$ cat config.mk
export PLATFORM = ihp-sg13g2
export DESIGN_NAME = wb_arbiter2
export DESIGN_NICKNAME = d
export VERILOG_FILES = /design/src/rtl/wb_arb_pkg.sv /design/src/rtl/wb_outstanding_ctr.sv /design/src/rtl/wb_arbiter2.sv
export SDC_FILE = /design/constraint.sdc
export NUM_CORES = 1
export LEC_CHECK = 0
export CAP_MARGIN = 25
export CORE_AREA = 30 30 93 96
export DETAILED_ROUTE_END_ITERATION = 10
export DIE_AREA = 0 0 123 126
export DONT_BUFFER_PORTS = 1
export GPL_ROUTABILITY_DRIVEN = 0
export PLACE_DENSITY = 0.69
export SYNTH_ARGS = -nofsm -noshare
export SYNTH_HDL_FRONTEND = slang
export SYNTH_SLANG_ARGS = --single-unit
$ cat constraint.sdc
create_clock -name clk -period 1.8 [get_ports clk]
set_clock_uncertainty 0.15 [all_clocks]
set_input_delay 0.18 -clock clk [delete_from_list [all_inputs] [get_ports clk]]
set_output_delay 0.18 -clock clk [all_outputs]
set_load 0.05 [all_outputs]
$ cat src/rtl/wb_arb_pkg.sv
// ----------------------------------------------------------------------------
// wb_arb_pkg
//   Shared types and helpers for the Wishbone arbiters and bridges.
//   - arb_state_t : grant state of a two-master arbiter
//   - cnt_width() : width of an outstanding-request counter that must hold
//                   the values 0..max_out inclusive
// ----------------------------------------------------------------------------
package wb_arb_pkg;

    typedef enum logic [1:0] {
        IDLE = 2'd0,
        GNT0 = 2'd1,
        GNT1 = 2'd2
    } arb_state_t;

    // Counter must represent 0..max_out, hence the +1.
    function automatic int cnt_width(input int max_out);
        return $clog2(max_out + 1);
    endfunction

endpackage : wb_arb_pkg

$ cat src/rtl/wb_outstanding_ctr.sv
// ----------------------------------------------------------------------------
// wb_outstanding_ctr
//   Counts Wishbone requests that were accepted by a slave but not yet
//   acknowledged. Saturates at MAX_OUT and never underflows: an increment
//   while full or a decrement while empty is ignored. Simultaneous inc and
//   dec leave the count unchanged.
//
// Ports
//   clk      in   system clock
//   rst_n    in   asynchronous active-low reset (count -> 0)
//   i_inc    in   one request accepted this cycle (stb & ~stall)
//   i_dec    in   one request acknowledged this cycle (ack)
//   o_cnt    out  current count, CW bits
//   o_full   out  count == MAX_OUT
//   o_empty  out  count == 0
// ----------------------------------------------------------------------------
module wb_outstanding_ctr
    import wb_arb_pkg::*;
#(
    parameter int MAX_OUT = 4,
    parameter int CW      = cnt_width(MAX_OUT)
) (
    input  logic          clk,
    input  logic          rst_n,
    input  logic          i_inc,
    input  logic          i_dec,
    output logic [CW-1:0] o_cnt,
    output logic          o_full,
    output logic          o_empty
);

    logic [CW-1:0] r_cnt;
    logic          w_inc;
    logic          w_dec;

    assign o_cnt   = r_cnt;
    assign o_full  = (r_cnt == CW'(MAX_OUT));
    assign o_empty = (r_cnt == '0);

    // A stray ack with nothing outstanding must not wrap the counter.
    assign w_inc = i_inc & ~o_full;
    assign w_dec = i_dec & ~o_empty;

    // NOTE: state is updated with non-blocking assignments so every flop
    // samples the pre-edge value regardless of block ordering.
    always_ff @(posedge clk or negedge rst_n) begin
        if (!rst_n) begin
            r_cnt <= '0;
        end else begin
            case ({w_inc, w_dec})
                2'b10:   r_cnt <= r_cnt + 1'b1;
                2'b01:   r_cnt <= r_cnt - 1'b1;
                default: r_cnt <= r_cnt;
            endcase
        end
    end

endmodule : wb_outstanding_ctr

$ cat src/rtl/wb_arbiter2.sv
// ----------------------------------------------------------------------------
// wb_arbiter2
//   Two-master, one-slave Wishbone B4 pipelined arbiter. m0 is the J1
//   instruction-fetch port, m1 the J1 data port or a loader. Grant is
//   round-robin at bus-cycle boundaries, locked while the granted master
//   holds cyc, and held until every accepted request has been acknowledged.
//   Arbitration costs one cycle: a strobe seen in IDLE is stalled, not lost.
//   All outputs are combinational from the registered state and inputs.
//
// Ports
//   clk, rst_n                  clock, asynchronous active-low reset
//   m{0,1}_cyc/_stb/_we         master cycle, strobe, write enable
//   m{0,1}_adr [AW]             master address
//   m{0,1}_dat_m [DW]           master write data
//   m{0,1}_dat_s [DW]           read data to master (always s_dat_s)
//   m{0,1}_ack, m{0,1}_stall    acknowledge / stall to master
//   s_cyc/s_stb/s_we            slave cycle, strobe, write enable
//   s_adr [AW], s_dat_m [DW]    slave address, write data
//   s_dat_s [DW]                slave read data
//   s_ack, s_stall              slave acknowledge / stall
// ----------------------------------------------------------------------------
module wb_arbiter2
    import wb_arb_pkg::*;
#(
    parameter int AW      = 16,
    parameter int DW      = 16,
    parameter int MAX_OUT = 4
) (
    input  logic          clk,
    input  logic          rst_n,
    // master 0
    input  logic          m0_cyc,
    input  logic          m0_stb,
    input  logic          m0_we,
    input  logic [AW-1:0] m0_adr,
    input  logic [DW-1:0] m0_dat_m,
    output logic [DW-1:0] m0_dat_s,
    output logic          m0_ack,
    output logic          m0_stall,
    // master 1
    input  logic          m1_cyc,
    input  logic          m1_stb,
    input  logic          m1_we,
    input  logic [AW-1:0] m1_adr,
    input  logic [DW-1:0] m1_dat_m,
    output logic [DW-1:0] m1_dat_s,
    output logic          m1_ack,
    output logic          m1_stall,
    // slave
    output logic          s_cyc,
    output logic          s_stb,
    output logic          s_we,
    output logic [AW-1:0] s_adr,
    output logic [DW-1:0] s_dat_m,
    input  logic [DW-1:0] s_dat_s,
    input  logic          s_ack,
    input  logic          s_stall
);

    localparam int CW = cnt_width(MAX_OUT);

    arb_state_t    r_state;
    logic          r_last;       // last master served; 1 after reset so m0 wins the first tie

    logic          w_gnt0;
    logic          w_gnt1;
    logic          w_granted;
    logic          w_gnt_cyc;
    logic          w_gnt_stb;
    logic          w_release;
    logic          w_inc;
    logic [CW-1:0] w_cnt;
    logic          w_full;
    logic          w_empty;

    // ------------------------------------------------------------------
    // Outstanding-request tracking
    // ------------------------------------------------------------------
    assign w_inc = s_stb & ~s_stall;

    wb_outstanding_ctr #(
        .MAX_OUT (MAX_OUT),
        .CW      (CW)
    ) u_out_ctr (
        .clk     (clk),
        .rst_n   (rst_n),
        .i_inc   (w_inc),
        .i_dec   (s_ack),
        .o_cnt   (w_cnt),
        .o_full  (w_full),
        .o_empty (w_empty)
    );

    // ------------------------------------------------------------------
    // Granted-master view
    // ------------------------------------------------------------------
    assign w_gnt0    = (r_state == GNT0);
    assign w_gnt1    = (r_state == GNT1);
    assign w_granted = w_gnt0 | w_gnt1;
    assign w_gnt_cyc = w_gnt1 ? m1_cyc : m0_cyc;
    assign w_gnt_stb = w_gnt1 ? m1_stb : m0_stb;

    // The bus is given up only once the owner has dropped cyc and the last
    // outstanding ack is either already in or arriving this cycle.
    assign w_release = w_granted & ~w_gnt_cyc &
                       (w_empty | ((w_cnt == CW'(1)) & s_ack));

    // ------------------------------------------------------------------
    // Slave side: keep cyc up while acks are pending even if the owner
    // has already dropped its own cyc, so late acks still reach it.
    // ------------------------------------------------------------------
    assign s_cyc   = w_granted & (w_gnt_cyc | ~w_empty);
    assign s_stb   = w_granted & w_gnt_stb & w_gnt_cyc & ~w_full;
    assign s_we    = w_gnt1 ? m1_we    : m0_we;
    assign s_adr   = w_gnt1 ? m1_adr   : m0_adr;
    assign s_dat_m = w_gnt1 ? m1_dat_m : m0_dat_m;

    // ------------------------------------------------------------------
    // Master side: a non-granted master is always stalled and never acked.
    // ------------------------------------------------------------------
    assign m0_stall = w_gnt0 ? (s_stall | w_full) : 1'b1;
    assign m1_stall = w_gnt1 ? (s_stall | w_full) : 1'b1;
    assign m0_ack   = w_gnt0 & s_ack;
    assign m1_ack   = w_gnt1 & s_ack;
    assign m0_dat_s = s_dat_s;
    assign m1_dat_s = s_dat_s;

    // ------------------------------------------------------------------
    // Grant FSM. Handover between masters is direct when the other master
    // is already waiting; IDLE is only entered when nobody requests.
    // ------------------------------------------------------------------
    always_ff @(posedge clk or negedge rst_n) begin
        if (!rst_n) begin
            r_state <= IDLE;
            r_last  <= 1'b1;
        end else begin
            case (r_state)
                IDLE: begin
                    if (m0_cyc && m1_cyc) begin
                        r_state <= r_last ? GNT0 : GNT1;
                    end else if (m0_cyc) begin
                        r_state <= GNT0;
                    end else if (m1_cyc) begin
                        r_state <= GNT1;
                    end
                end
                GNT0: begin
                    if (w_release) begin
                        r_last  <= 1'b0;
                        r_state <= m1_cyc ? GNT1 : IDLE;
                    end
                end
                GNT1: begin
                    if (w_release) begin
                        r_last  <= 1'b1;
                        r_state <= m0_cyc ? GNT0 : IDLE;
                    end
                end
                default: r_state <= IDLE;
            endcase
        end
    end

endmodule : wb_arbiter2

Word level (Yosys, flattened, before mapping)
Cells that the tools add are included.

storage, ports and cells
  bits in latches = 0
  register bits = 6
  input port bits = 90
  output and inout bits = 71
  RAM bits = 0
  memories = 0
  ROM bits = 0

cells by class
  multiplexer cells = 20
  multipliers = 0
  add/sub/neg operators = 2
  div/mod/pow operators = 0
  equal/unequal tests = 9
  magnitude comparators = 0
  reductions and logical operators = 7
  shift operators = 0
  bitwise operators = 20

operators with widths
  kind                                                                      count
  16-bit 2-to-1 mux                                                         2
  2-bit 2-to-1 mux                                                          7
  1-bit bitwise AND                                                         12
  1-bit 2-to-1 mux                                                          8
  2-bit case mux with 3 select lines                                        1
  3-bit case mux with 2 select lines                                        1
  3-bit AND reduction                                                       2
  2-bit by 1-bit equality test with 1-bit output (second input constant)    2
  2-bit equality test (second input constant)                               2
  2-bit by 1-bit inequality test with 1-bit output (second input constant)  2
  4-bit inequality test (second input constant)                             1
  1-bit inverter                                                            4
  1-bit bitwise OR                                                          4
  2-bit nonzero test                                                        2
  3-bit by 1-bit adder with 3-bit output (second input constant)            1
  3-bit by 1-bit equality test with 1-bit output (second input constant)    1
  3-bit equality test (second input constant)                               1
  3-bit zero test                                                           1
  3-bit by 1-bit subtractor with 3-bit output (second input constant)       1
  2-bit zero test                                                           1
  1-bit case mux with 2 select lines                                        1
  1-bit logical AND                                                         1

Depth between registers and ports, before layout
Gate-level depths: netlist of run 1.

  word-level depth = 9
  gate-level depth with buffers = 6
  mapped depth without buffers = 5

Modules after synthesis
A second synthesis of run 1 with hierarchy kept.

unflattened totals
  cell total of the unflattened synthesis = 136
  area total of the unflattened synthesis = 1781.7 um^2

modules (own cells, without submodules)
  module              cells an instance  area each (um^2)  sequential area each (um^2)  instances
  wb_arbiter2         111                1397.0            147.0                        1
  wb_outstanding_ctr  25                 384.7             147.0                        1

Least setup slack after synthesis of run 1
No wires, ideal clock.

  path type = reg2out
  start point = register r_state[1]
  end point = output s_adr[0]
  setup slack = 0.508 ns
  required time = 1.470 ns
  buffers on the path = 2
  data arrival time = 0.962 ns
  cell stages (with the launch flop) = 5
  cell sequence = dfrbpq_1 > nor2b_2 > buf_8 > buf_1 > mux2_1

on the way
  word-level cells in the longest chain between the ends = 2

ends and longest elaborated chain
  what                    line                text
  from (decl)             wb_arbiter2.sv:62   arb_state_t r_state;
  from (signal assigned)  wb_arbiter2.sv:140  r_state <= r_last ? GNT0 : GNT1;
  from (signal assigned)  wb_arbiter2.sv:150  r_state <= m1_cyc ? GNT1 : IDLE;
  from (signal assigned)  wb_arbiter2.sv:156  r_state <= m0_cyc ? GNT0 : IDLE;
  2-bit equality test     wb_arbiter2.sv:98   assign w_gnt1 = (r_state == GNT1);
  16-bit 2-to-1 mux       wb_arbiter2.sv:115  assign s_adr = w_gnt1 ? m1_adr : m0_adr;
  to (decl)               wb_arbiter2.sv:53   output logic [AW-1:0] s_adr,

No other way between the ends.

Worst setup path in the final report of run 1
  start point = register r_state[1]
  end point = output s_adr[3]

Same word-level chain as after synthesis.

==> metrics.md, run 1 <==
| Metric | Value |
|---|---|
| Final Cycle Share | `94.0%` |
| Clock Path Buffers | `2` |
| Drt total wl | `6630 um` |
| Grt Metal4 use | `0.359%` |
| Global Route Usage Sum | `5.59%` |
| Hold_sp | `s_ack` |
| Antenna cells | `0` |
| Largest net degree at the start of global routing | `10` |
| Cells along the critical path | `nor2b_2 -> buf_8 -> buf_8 -> buf_1 -> mux2_1` |
| Final ANT Viol Nets | `0` |
| CP required | `1.47 ns` |
| Fin nets | `196` |
| Worst path bufs/invs | `3` |
| Reg2Reg Depth | `6` |
| CP arrival | `1.36 ns` |
| Via Count | `798` |
| RR Startpoint | `r_state[1]` |
| Mux contribution to synthesized area | `40.5%` |
| Max cap viols | `0` |
| CTS Buf Count | `3` |
| Cells on Worst Hold Path | `2` |
| Metal2 usage | `12.5%` |
| Syn Nets | `218` |
| RSZ-0062 raised after global routing | `false` |
| HP Class | `primary input to flip-flop` |
| Critical Path Max Stage Delay | `0.34 ns` |
| Layout cell share with drive strength beyond 1 | `5.77%` |
| Fmax | `0.591 GHz` |
| Worst Hold Endpoint | `u_out_ctr.o_cnt[0]` |
| Die Wd | `123 um` |
| Most frequent CP cell | `buf_8` |
| Post-DR wirelength/cell | `63.8 um` |
| Status | `finished clean` |
| CTS tree | `done` |
| Ys Warns | `1` |
| TNS Setup | `0 ns` |
| Finish-stage setup viols | `0` |
| DP Wirelength | `6280 um` |
| Worst Path Max Fanout | `8` |
| CP endpoint kind | `output port` |
| Detailed-route DRC error count | `0` |
| Distinct cells, synth | `21` |
| CTS sink cnt | `6` |
| Peak supply drop | `3.22 mV` |
| IO Port Bufs | `0` |
| Power density over the cells | `760 nW/um2` |
| Metal3 usage | `9.86%` |
| H-Tree Depth | `1` |
| Number of global-route vias before repair | `776` |
| Compound-Gate Fraction of Synth Area | `9.68%` |
| Placed Cells | `100` |
| Final Power | `0.00119 W` |
| Die Footprint | `15500 um2` |
| Global route overflow | `0` |
| Final Cell Area | `1560 um2` |
| Top Usage Layer GRT | `Metal2` |
| Post-synthesis xor/xnor area fraction | `0%` |
| Simple-gate area share of the yosys netlist | `14.9%` |
| Core area | `4010 um2` |
| Root Driver | `buf_2` |
| Top-level I/O count | `161` |
| Worst hold margin | `0.0341 ns` |
| Delay-heaviest family, CP | `buffers and inverters` |
| Post-CTS resize count | `0` |
| Area grow syn2layout | `-8.41%` |
| Drt pass-1 iters | `4` |
| Final hold vios | `0` |
| Number of synthesized register bits | `6` |
| Leakage | `163 nW` |
| Sequential share of the synthesized area | `17.3%` |
| Worst reg2reg endpoint | `u_out_ctr.o_cnt[1]` |
| Synth Area per Inst | `13.3 um2` |
| Cell count after synthesis | `128` |
| Initial drt markers | `38` |
| Reg2Reg Setup Slack | `0.27 ns` |
| Max-fanout violation count | `0` |
| Final slew viol count | `0` |
| First-pass GRT wire length | `8660 um` |
| Clock slew at reported path FFs | `0.04 ns` |
| N_taps | `0` |
| Relative slew slack | `87.0%` |
| Post-Syn Area | `1700 um2` |
| FP Rows | `17` |
| Post-DP Area | `1520 um2` |
| Initial Utilization | `42.5%` |
| DR vias/cell | `7.67` |
| Initial antenna violation count | `0` |
| Fill count | `248` |
| Main combinational cell family by area after synthesis | `multiplexers` |
| Clock latency on the worst-skew pair | `0.14 ns` |
| Max stage delay cell, worst path | `mux2_1` |
| Fin crit period | `1.69 ns` |
| Die H | `126 um` |
| Critical path class | `flip-flop to output port` |
| Final cell count without fillers | `104` |
| Nature of the critical path startpoint | `flip-flop` |
| Worst slew pin tran | `0.327 ns` |
[layout by cell type (no fill, tap or decap)]
cell type / instances
nand2b_1: 3
a21o_1: 2
inv_1: 3
buf_2: 3
nor2_1: 5
dfrbpq_1: 6
nor2b_1: 2
or3_1: 1
buf_8: 2
buf_1: 7
nand2_1: 4
and4_1: 1
a22oi_1: 4
or2_1: 3
dlygate4sd3_1: 1
nor3_1: 1
nand3b_1: 1
mux2_1: 38
o21ai_1: 3
and2_1: 6
nor2b_2: 1
a221oi_1: 1
a21oi_1: 6
[worst max-delay path by stage]
stage / startpoint / endpoint / cells past startpoint
6_report: r_state[1] / s_adr[3] / 5
5_1_grt: r_state[1] / s_adr[2] / 5
4_1_cts: r_state[1] / s_adr[2] / 5
3_5_place_dp: r_state[1] / s_adr[2] / 5
3_3_place_gp: r_state[1] / s_dat_m[9] / 5
2_1_floorplan: r_state[1] / s_adr[0] / 4
[flip-flops by register name, summed over array words and instances, names as in the netlist]
| signal | count |
|---|---|
| r_last | 1 |
| r_state | 2 |
| u_out_ctr.o_cnt | 3 |
[logic make-up (layout without fill, tap and decap cells)]
| logic type | count (synthesis) | in the layout |
|---|---|---|
| AND/OR/NAND/NOR | 28 | 28 |
| AO/OA/AOI/OAI | 16 | 16 |
| multiplexers | 38 | 38 |
| flip-flops | 6 | 6 |
| buffers and inverters | 40 | 16 |
[what timing repair did]
action                                 in CTS  in global routing
hold buffers                                1                  0
setup buffers                               0                  0
endpoints found under the hold margin       6                  0
[per-stage QoR]
step           setup WS [ns]  util [%]
6_report               0.108      38.9
3_5_place_dp           0.267      37.8
5_1_grt               0.0310      38.9
4_1_cts                0.101      38.9
2_1_floorplan          0.508         -
3_3_place_gp           0.310      37.8
[cells in the mapped netlist (all sizes together)]
library cell	n	area [um2]
nor2b	3	30.8
nor2	5	36.3
buf	37	285
a22oi	4	43.4
inv	3	16.3
nand2	4	29.0
nand3b	1	12.7
a21o	2	25.4
dfrbpq	6	294
nand2b	3	27.2
and2	6	54.4
or3	1	12.7
mux2	38	689
a21oi	6	54.4
nor3	1	9.07
and4	1	14.5
or2	3	27.2
a221oi	1	14.5
o21ai	3	27.2
[area by class of cell]
type	instances	area (um2)	area share, %
multi-input combinational	82	1110	71.0
inverter	3	16.3	1.05
timing repair buffer	10	114	7.33
sequential	6	294	18.8
clock buffer	3	27.2	1.74
[worst reg2reg max path, delay by kind of cell, from the launching register on]
kind                   cells  stage delay, ns
flip-flops                 1            0.23
buffers and inverters      1            0.18
AO/OA/AOI/OAI              1            0.19
AND/OR/NAND/NOR            2            0.42
multiplexers               2            0.25
[power by group]
| group | switching [W] | internal (W) | total, W |
|---|---|---|---|
| registers | 0.0000265 | 0.000232 | 0.000258 |
| clock network | 0.0000276 | 0.0000326 | 0.0000604 |
| logic | 0.000584 | 0.000283 | 0.000866 |
| total | 0.000638 | 0.000547 | 0.00119 |
[routing by layer]
layer   routed length, um  vias up
Metal5                  0        -
Metal4                108        0
Metal3               3410       29
Metal2               3120      400
Metal1                  -      369
Power figures use the tool's default switching activity.
==> run 2: changes to the inputs <==
- ABC_AREA: default -> 1
- PLACE_DENSITY: 0.69 -> 0.7
- SKIP_LAST_GASP: default -> 1
==> run 2 against run 1 <==
Register-to-register slack gained 0.15 ns. Combinational power rose by 39%. First-iteration DRC count increased by 13%. Via count grew 3.9%. Synthesized area increased by 3.4%. Global-route usage rose by 0.18 points. Core utilization increased by 5.6 points. Die area unchanged. Non-clock buffer count up 7. Final area increased by 14%. Critical path depth unchanged. Worst hold slack got worse by 0.026 ns.
==> metrics.md, run 2 <==
| Metric | Value |
|---|---|
| Ys Warns | `1 (unchanged)` |
| Clock Path Buffers | `2 (unchanged)` |
| H-Tree Depth | `1 (unchanged)` |
| Largest register FFs | `3 (unchanged)` |
| Detailed-route DRC error count | `0 (unchanged)` |
| Cts hold-fix bufs | `1 (unchanged)` |
| Sequential share of the synthesized area | `16.7% (-0.57 points)` |
| Final slew viol count | `0 (unchanged)` |
| CTS tree | `done` |
| Delay-heaviest family, CP | `buffers and inverters` |
| Status | `finished clean` |
| Initial Utilization | `43.9% (+1.4 points)` |
| Leakage | `149 nW (-8.4%)` |
| Commonest non-fill, non-tap cells in the layout | `33 x mux2_1, 17 x nand2_1, 9 x inv_1, 9 x buf_8, 7 x nand3_1` |
| Max-fanout violation count | `0 (unchanged)` |
| Syn Nets | `234 (+7.3%)` |
| First-pass GRT wire length | `8940 um (+3.2%)` |
| Worst path bufs/invs | `3 (unchanged)` |
| Initial antenna violation count | `0 (unchanged)` |
| Final Cell Area | `1790 um2 (+14%)` |
| Primary FF master, synth | `dfrbpq_1` |
| Sw Pwr | `0.000853 W (+34%)` |
| Max cap viols | `0 (unchanged)` |
| Nature of the critical path startpoint | `flip-flop` |
| DP Wirelength | `6300 um (+0.36%)` |
| Fin crit period | `1.71 ns (+0.0149 ns)` |
| Clock latency on the worst-skew pair | `0.15 ns (about the same)` |
| Combinational power share | `75.5% (+2.4 points)` |
| Cell count after synthesis | `144 (+13%)` |
| Worst Path Max Fanout | `8 (unchanged)` |
| Internal power | `0.000738 W (+35%)` |
| CTS sink cnt | `6 (unchanged)` |
| Worst slew pin tran | `0.461 ns (+0.134 ns)` |
| Die Wd | `123 um (unchanged)` |
| CP endpoint kind | `output port` |
| Die Footprint | `15500 um2 (unchanged)` |
| Dominant cell by count in the synthesized netlist | `mux2_1` |
| Root Driver | `buf_2` |
| Synth cell count leaders | `33 x mux2_1, 32 x buf_1, 17 x nand2_1` |
| Layout cell share with drive strength beyond 1 | `19.5% (+14 points)` |
| Initial drt markers | `43 (+13%)` |
| Place WS | `0.258 ns (-0.00843 ns)` |
| Synth top area share | `34.0% (-6.5 points)` |
| Top-level I/O count | `161 (unchanged)` |
| Global route overflow | `0 (unchanged)` |
| Final Cycle Share | `94.8% (+0.83 points)` |
| Antenna cells | `0 (unchanged)` |
| Drt pass-1 iters | `4 (unchanged)` |
| Reg2Reg Depth | `9 (+3)` |
| Number of synthesized register bits | `6 (unchanged)` |
| Relative slew slack | `81.6% (-5.3 points)` |
| Core area | `4010 um2 (unchanged)` |
| IO Port Bufs | `0 (unchanged)` |
| Post-DP Area | `1740 um2 (+15%)` |
| Number of global-route vias before repair | `915 (+18%)` |
| Critical path class | `flip-flop to output port` |
| HP Class | `primary input to flip-flop` |
| Post-CTS resize count | `0 (unchanged)` |
| CTS Buf Count | `3 (unchanged)` |
| Sequential Power Share | `20.6% (-1.2 points)` |
| Fmax | `0.586 GHz (-0.88%)` |
| Critical path depth in cells | `5 (unchanged)` |
| Power density over the cells | `891 nW/um2 (+17%)` |
| TNS Setup | `0 ns (unchanged)` |
| Clock Power Share | `3.9% (-1.2 points)` |
| FP Rows | `17 (unchanged)` |
| DR vias/cell | `6.48 (-16%)` |
| CP arrival | `1.38 ns (+0.02 ns)` |
| Cells on Worst Hold Path | `2 (unchanged)` |
| Drt total wl | `6760 um (+1.9%)` |
| Die H | `126 um (unchanged)` |
| Distinct cells, synth | `24 (+14%)` |
| Largest cells by area after synthesis | `mux2_1 34%, dfrbpq_1 17%, buf_1 13%, nand2_1 7.0%, nand3_1 3.6%` |
| Leading area contributor after synthesis | `mux2_1` |
| Global Route Usage Sum | `5.77% (+0.18 points)` |
| Critical Path Max Stage Delay | `0.33 ns (about the same)` |
| Net Sw Frac | `53.6% (-0.18 points)` |
| Cells along the critical path | `nand2_2 -> buf_8 -> buf_2 -> buf_1 -> mux2_1` |
| N_taps | `0 (unchanged)` |
| Final setup margin | `0.0933 ns (-0.0149 ns)` |
| Commonest non-fill, non-tap cell in the layout | `mux2_1` |
| Final ANT Viol Nets | `0 (unchanged)` |
| Post-Syn Area | `1760 um2 (+3.4%)` |
| Via Count | `829 (+3.9%)` |
| Peak supply drop | `5.37 mV (+67%)` |
| Post-DR wirelength/cell | `52.8 um (-17%)` |
| Fin nets | `220 (+12%)` |
| CP required | `1.47 ns (about the same)` |
| Max stage delay cell, worst path | `mux2_1` |
| Final hold vios | `0 (unchanged)` |
| Synth Area per Inst | `12.2 um2 (-8.1%)` |
| Largest net degree at the start of global routing | `9 (-1)` |
| Clock slew at reported path FFs | `0.04 ns (about the same)` |
| Area grow syn2layout | `1.34%` |
| RSZ-0062 raised after global routing | `false` |
| Finish-stage setup viols | `0 (unchanged)` |
| Post-CTS setup buffer count | `0 (unchanged)` |
==> run 2: kinds of logic (layout without fill, tap and decap cells) <==
logic type / Yosys count / after routing / synth area share, %
buf+inv: 48 / 32 / 20.4
simple gates: 47 / 47 / 23.1
mux: 33 / 33 / 34.0
compound gates: 9 / 9 / 5.04
flops: 6 / 6 / 16.7
xor+xnor: 1 / 1 / 0.824
==> run 2: routing by layer <==
layer,up-vias,global-route usage (%),wire [um]
Metal1,414,-,-
Metal5,-,0,0
Metal2,399,11.4,2890
Metal4,0,0.120,49
Metal3,16,11.5,3820
==> run 2: through the flow <==
| step | hold WS, ns | cells | total power (W) | util, % |
|---|---|---|---|---|
| global route | 0.00392 | 128 | 0.00168 | 44.5 |
| CTS | 0.0119 | 128 | 0.00160 | 44.5 |
| detailed placement | 0.131 | 124 | 0.00153 | 43.4 |
| global placement | 0.131 | 124 | 0.00151 | 43.4 |
| floorplan | 0.127 | 144 | 0.00135 | - |
| finish | 0.00850 | 128 | 0.00159 | 44.5 |
==> run 2: power by group through the flow <==
stage	logic, W	clock network (W)	registers, W
after floorplan	0.00104	0	0.000317
after global placement	0.00118	0	0.000327
after detailed placement	0.00120	0	0.000329
after CTS	0.00121	0.0000644	0.000327
after global routing	0.00127	0.0000728	0.000335
final	0.00120	0.0000625	0.000327
==> run 2: path summary, 6_finish.rpt <==
path | startpoint | end | slack [ns]
hold / removal | m0_cyc | r_state[0] | 0.009
setup reg to reg | r_state[1] | r_state[0] | 0.42
setup / recovery | r_state[1] | s_adr[10] | 0.09
min in group asynchronous | rst_n | r_last | 0.50
hold reg to reg | r_last | r_last | 0.17
max in group asynchronous | rst_n | u_out_ctr.o_cnt[0] | 0.97
==> run 2: layout make-up <==
class                      instances  area [um2]
fill                             253        2220
multi-input combinational         90        1110
sequential                         6         294
timing repair buffer              17         281
inverter                          12        74.4
clock buffer                       3        27.2
==> run 3: changes to the inputs <==
- clock period: 1.8 -> 1.7 ns (I/O delays scaled with it)
==> run 3 against run 2 <==
Sequential share of layout area decreased by 0.41 points. Worst setup slack better by 0.024 ns. Register-to-register slack worse by 0.08 ns. Final cell count up 1.6%. Clock-buffer cell count is the same. Final area up 2.5%.
==> metrics.md, run 3 (same netlist as run 2, synthesis figures left out) <==
| Metric | Value |
|---|---|
| Layout cell share with drive strength beyond 1 | `28.5% (+8.9 points)` |
| First-pass GRT wire length | `8960 um (+0.25%)` |
| Combinational power share | `75.6% (about the same)` |
| Largest net degree at the start of global routing | `9 (unchanged)` |
| Initial drt markers | `45 (+4.7%)` |
| Largest register FFs | `3 (unchanged)` |
| Via Count | `825 (-0.48%)` |
| Final setup margin | `0.118 ns (+0.0244 ns)` |
| Worst slew pin tran | `0.316 ns (-0.145 ns)` |
| DR vias/cell | `6.35 (-2.0%)` |
| Fin nets | `222 (+0.91%)` |
| Clock latency on the worst-skew pair | `0.15 ns (about the same)` |
| Initial antenna violation count | `0 (unchanged)` |
| Critical path class | `flip-flop to output port` |
| Fmax | `0.632 GHz` |
| TNS Setup | `0 ns (unchanged)` |
| Top routing layer in use | `Metal4` |
| Die Footprint | `15500 um2 (unchanged)` |
| CTS sink cnt | `6 (unchanged)` |
| CP arrival | `1.26 ns (-0.12 ns)` |
| Post-DP Area | `1750 um2 (+0.31%)` |
| Max cap viols | `0 (unchanged)` |
| Reg2Reg Depth | `8 (-1)` |
| Global Route Usage Sum | `5.81% (+0.039 points)` |
| H-Tree Depth | `1 (unchanged)` |
| Drt total wl | `6840 um (+1.3%)` |
| CTS Buf Count | `3 (unchanged)` |
| CTS tree | `done` |
| RSZ-0062 raised after global routing | `false` |
| Hold_sp | `s_ack` |
| Post-DR wirelength/cell | `52.6 um (-0.30%)` |
| Die Wd | `123 um (unchanged)` |
| Drt pass-1 iters | `4 (unchanged)` |
| Root Driver | `buf_2` |
| Die H | `126 um (unchanged)` |
| Core area | `4010 um2 (unchanged)` |
| Net Sw Frac | `53.2% (-0.45 points)` |
| Leakage | `148 nW (-0.58%)` |
| N_taps | `0 (unchanged)` |
| Area grow syn2layout | `3.91%` |
| Sequential Power Share | `20.4% (-0.2 points)` |
| Final Cell Area | `1830 um2 (+2.5%)` |
| Clock Power Share | `4.0% (about the same)` |
| Post-CTS setup buffer count | `0 (unchanged)` |
| DP Wirelength | `6320 um (+0.36%)` |
| Status | `finished clean` |
| Cells on Worst Hold Path | `3 (+1)` |
| Nature of the critical path startpoint | `flip-flop` |
| Place WS | `0.205 ns (-0.0532 ns)` |
| Internal power | `0.000800 W (+8.4%)` |
| Final hold vios | `0 (unchanged)` |
| Commonest non-fill, non-tap cells in the layout | `25 x mux2_1, 17 x nand2_1, 9 x inv_1` |
| Number of global-route vias before repair | `920 (+0.55%)` |
| HP Class | `primary input to flip-flop` |
| Clock Path Buffers | `2 (unchanged)` |
| Max-fanout violation count | `0 (unchanged)` |
| Final Cycle Share | `93.1%` |
| FP Rows | `17 (unchanged)` |
| Final Power | `0.00171 W (+7.4%)` |
| Sw Pwr | `0.000909 W (+6.5%)` |
| Power density over the cells | `933 nW/um2 (+4.7%)` |
| Metal4 WL | `30 um (-39%)` |
| Top-level I/O count | `161 (unchanged)` |
| Global route overflow | `0 (unchanged)` |
| CP endpoint kind | `output port` |
| Crit. Startpoint | `r_state[1]` |
| Initial Utilization | `43.9% (unchanged)` |
| Commonest non-fill, non-tap cell in the layout | `mux2_1` |
| Relative slew slack | `87.4% (+5.8 points)` |
| Wire length on Metal2 | `3020 um (+4.5%)` |
| Worst Path Max Fanout | `8 (unchanged)` |
| Peak supply drop | `8.63 mV (+61%)` |
| IO Port Bufs | `0 (unchanged)` |
| RR Startpoint | `r_state[1]` |
| CP required | `1.38 ns (-0.09 ns)` |
| Antenna cells | `0 (unchanged)` |
| Final slew viol count | `0 (unchanged)` |
| Finish-stage setup viols | `0 (unchanged)` |
| Detailed-route DRC error count | `0 (unchanged)` |
| Worst hold margin | `0.0256 ns (+0.0171 ns)` |
| Wire length on Metal3 | `3790 um (-0.63%)` |
| Final ANT Viol Nets | `0 (unchanged)` |
| Clock slew at reported path FFs | `0.05 ns (about the same)` |
| Fin crit period | `1.58 ns` |
## run 3: layout make-up
| class | instances | area (um2) |
|---|---|---|
| fillers | 255 | 2180 |
| multi-input cells | 90 | 1130 |
| repair buffers | 19 | 307 |
| flip-flops and latches | 6 | 294 |
| inverters | 12 | 74.4 |
| clock buffers | 3 | 27.2 |
## run 3: stage by stage
step,utilization [%],instances
2_1_floorplan,-,144
3_3_place_gp,43.6,125
3_5_place_dp,43.6,125
4_1_cts,45.1,130
5_1_grt,45.7,130
6_report,45.7,130
## run 3: timing repair
action	4_1_cts	5_1_grt
resized for setup	0	11
endpoints found under the setup margin	0	10
endpoints found under the hold margin	7	0
hold buffers	2	0
## run 3: worst paths after layout
check | slack, ns | to
max | 0.12 | s_dat_m[5]
min | 0.03 | u_out_ctr.o_cnt[1]
max reg2reg | 0.34 | u_out_ctr.o_cnt[0]
min reg2reg | 0.17 | r_last
max in group asynchronous | 0.89 | u_out_ctr.o_cnt[0]
min in group asynchronous | 0.48 | r_last
## run 3: layer usage
| metal | track usage (%) | vias to the layer above |
|---|---|---|
| Metal5 | 0 | - |
| Metal4 | 0.120 | 0 |
| Metal2 | 11.7 | 394 |
| Metal1 | - | 421 |
| Metal3 | 11.4 | 10 |
## run 3: power by group through the flow
stage / sequential (W) / combinational [W] / clock, W
after global routing: 0.000358 / 0.00136 / 0.0000764
after CTS: 0.000348 / 0.00128 / 0.0000687
after floorplan: 0.000336 / 0.00110 / 0
final: 0.000348 / 0.00129 / 0.0000688
after global placement: 0.000346 / 0.00125 / 0
after detailed placement: 0.000349 / 0.00127 / 0
## run 3: critical path: stages (launching register included)
cell and delay, ns:
dfrbpq_1 0.28, nand2_2 0.16, buf_1 0.17, buf_1 0.18, mux2_1 0.32
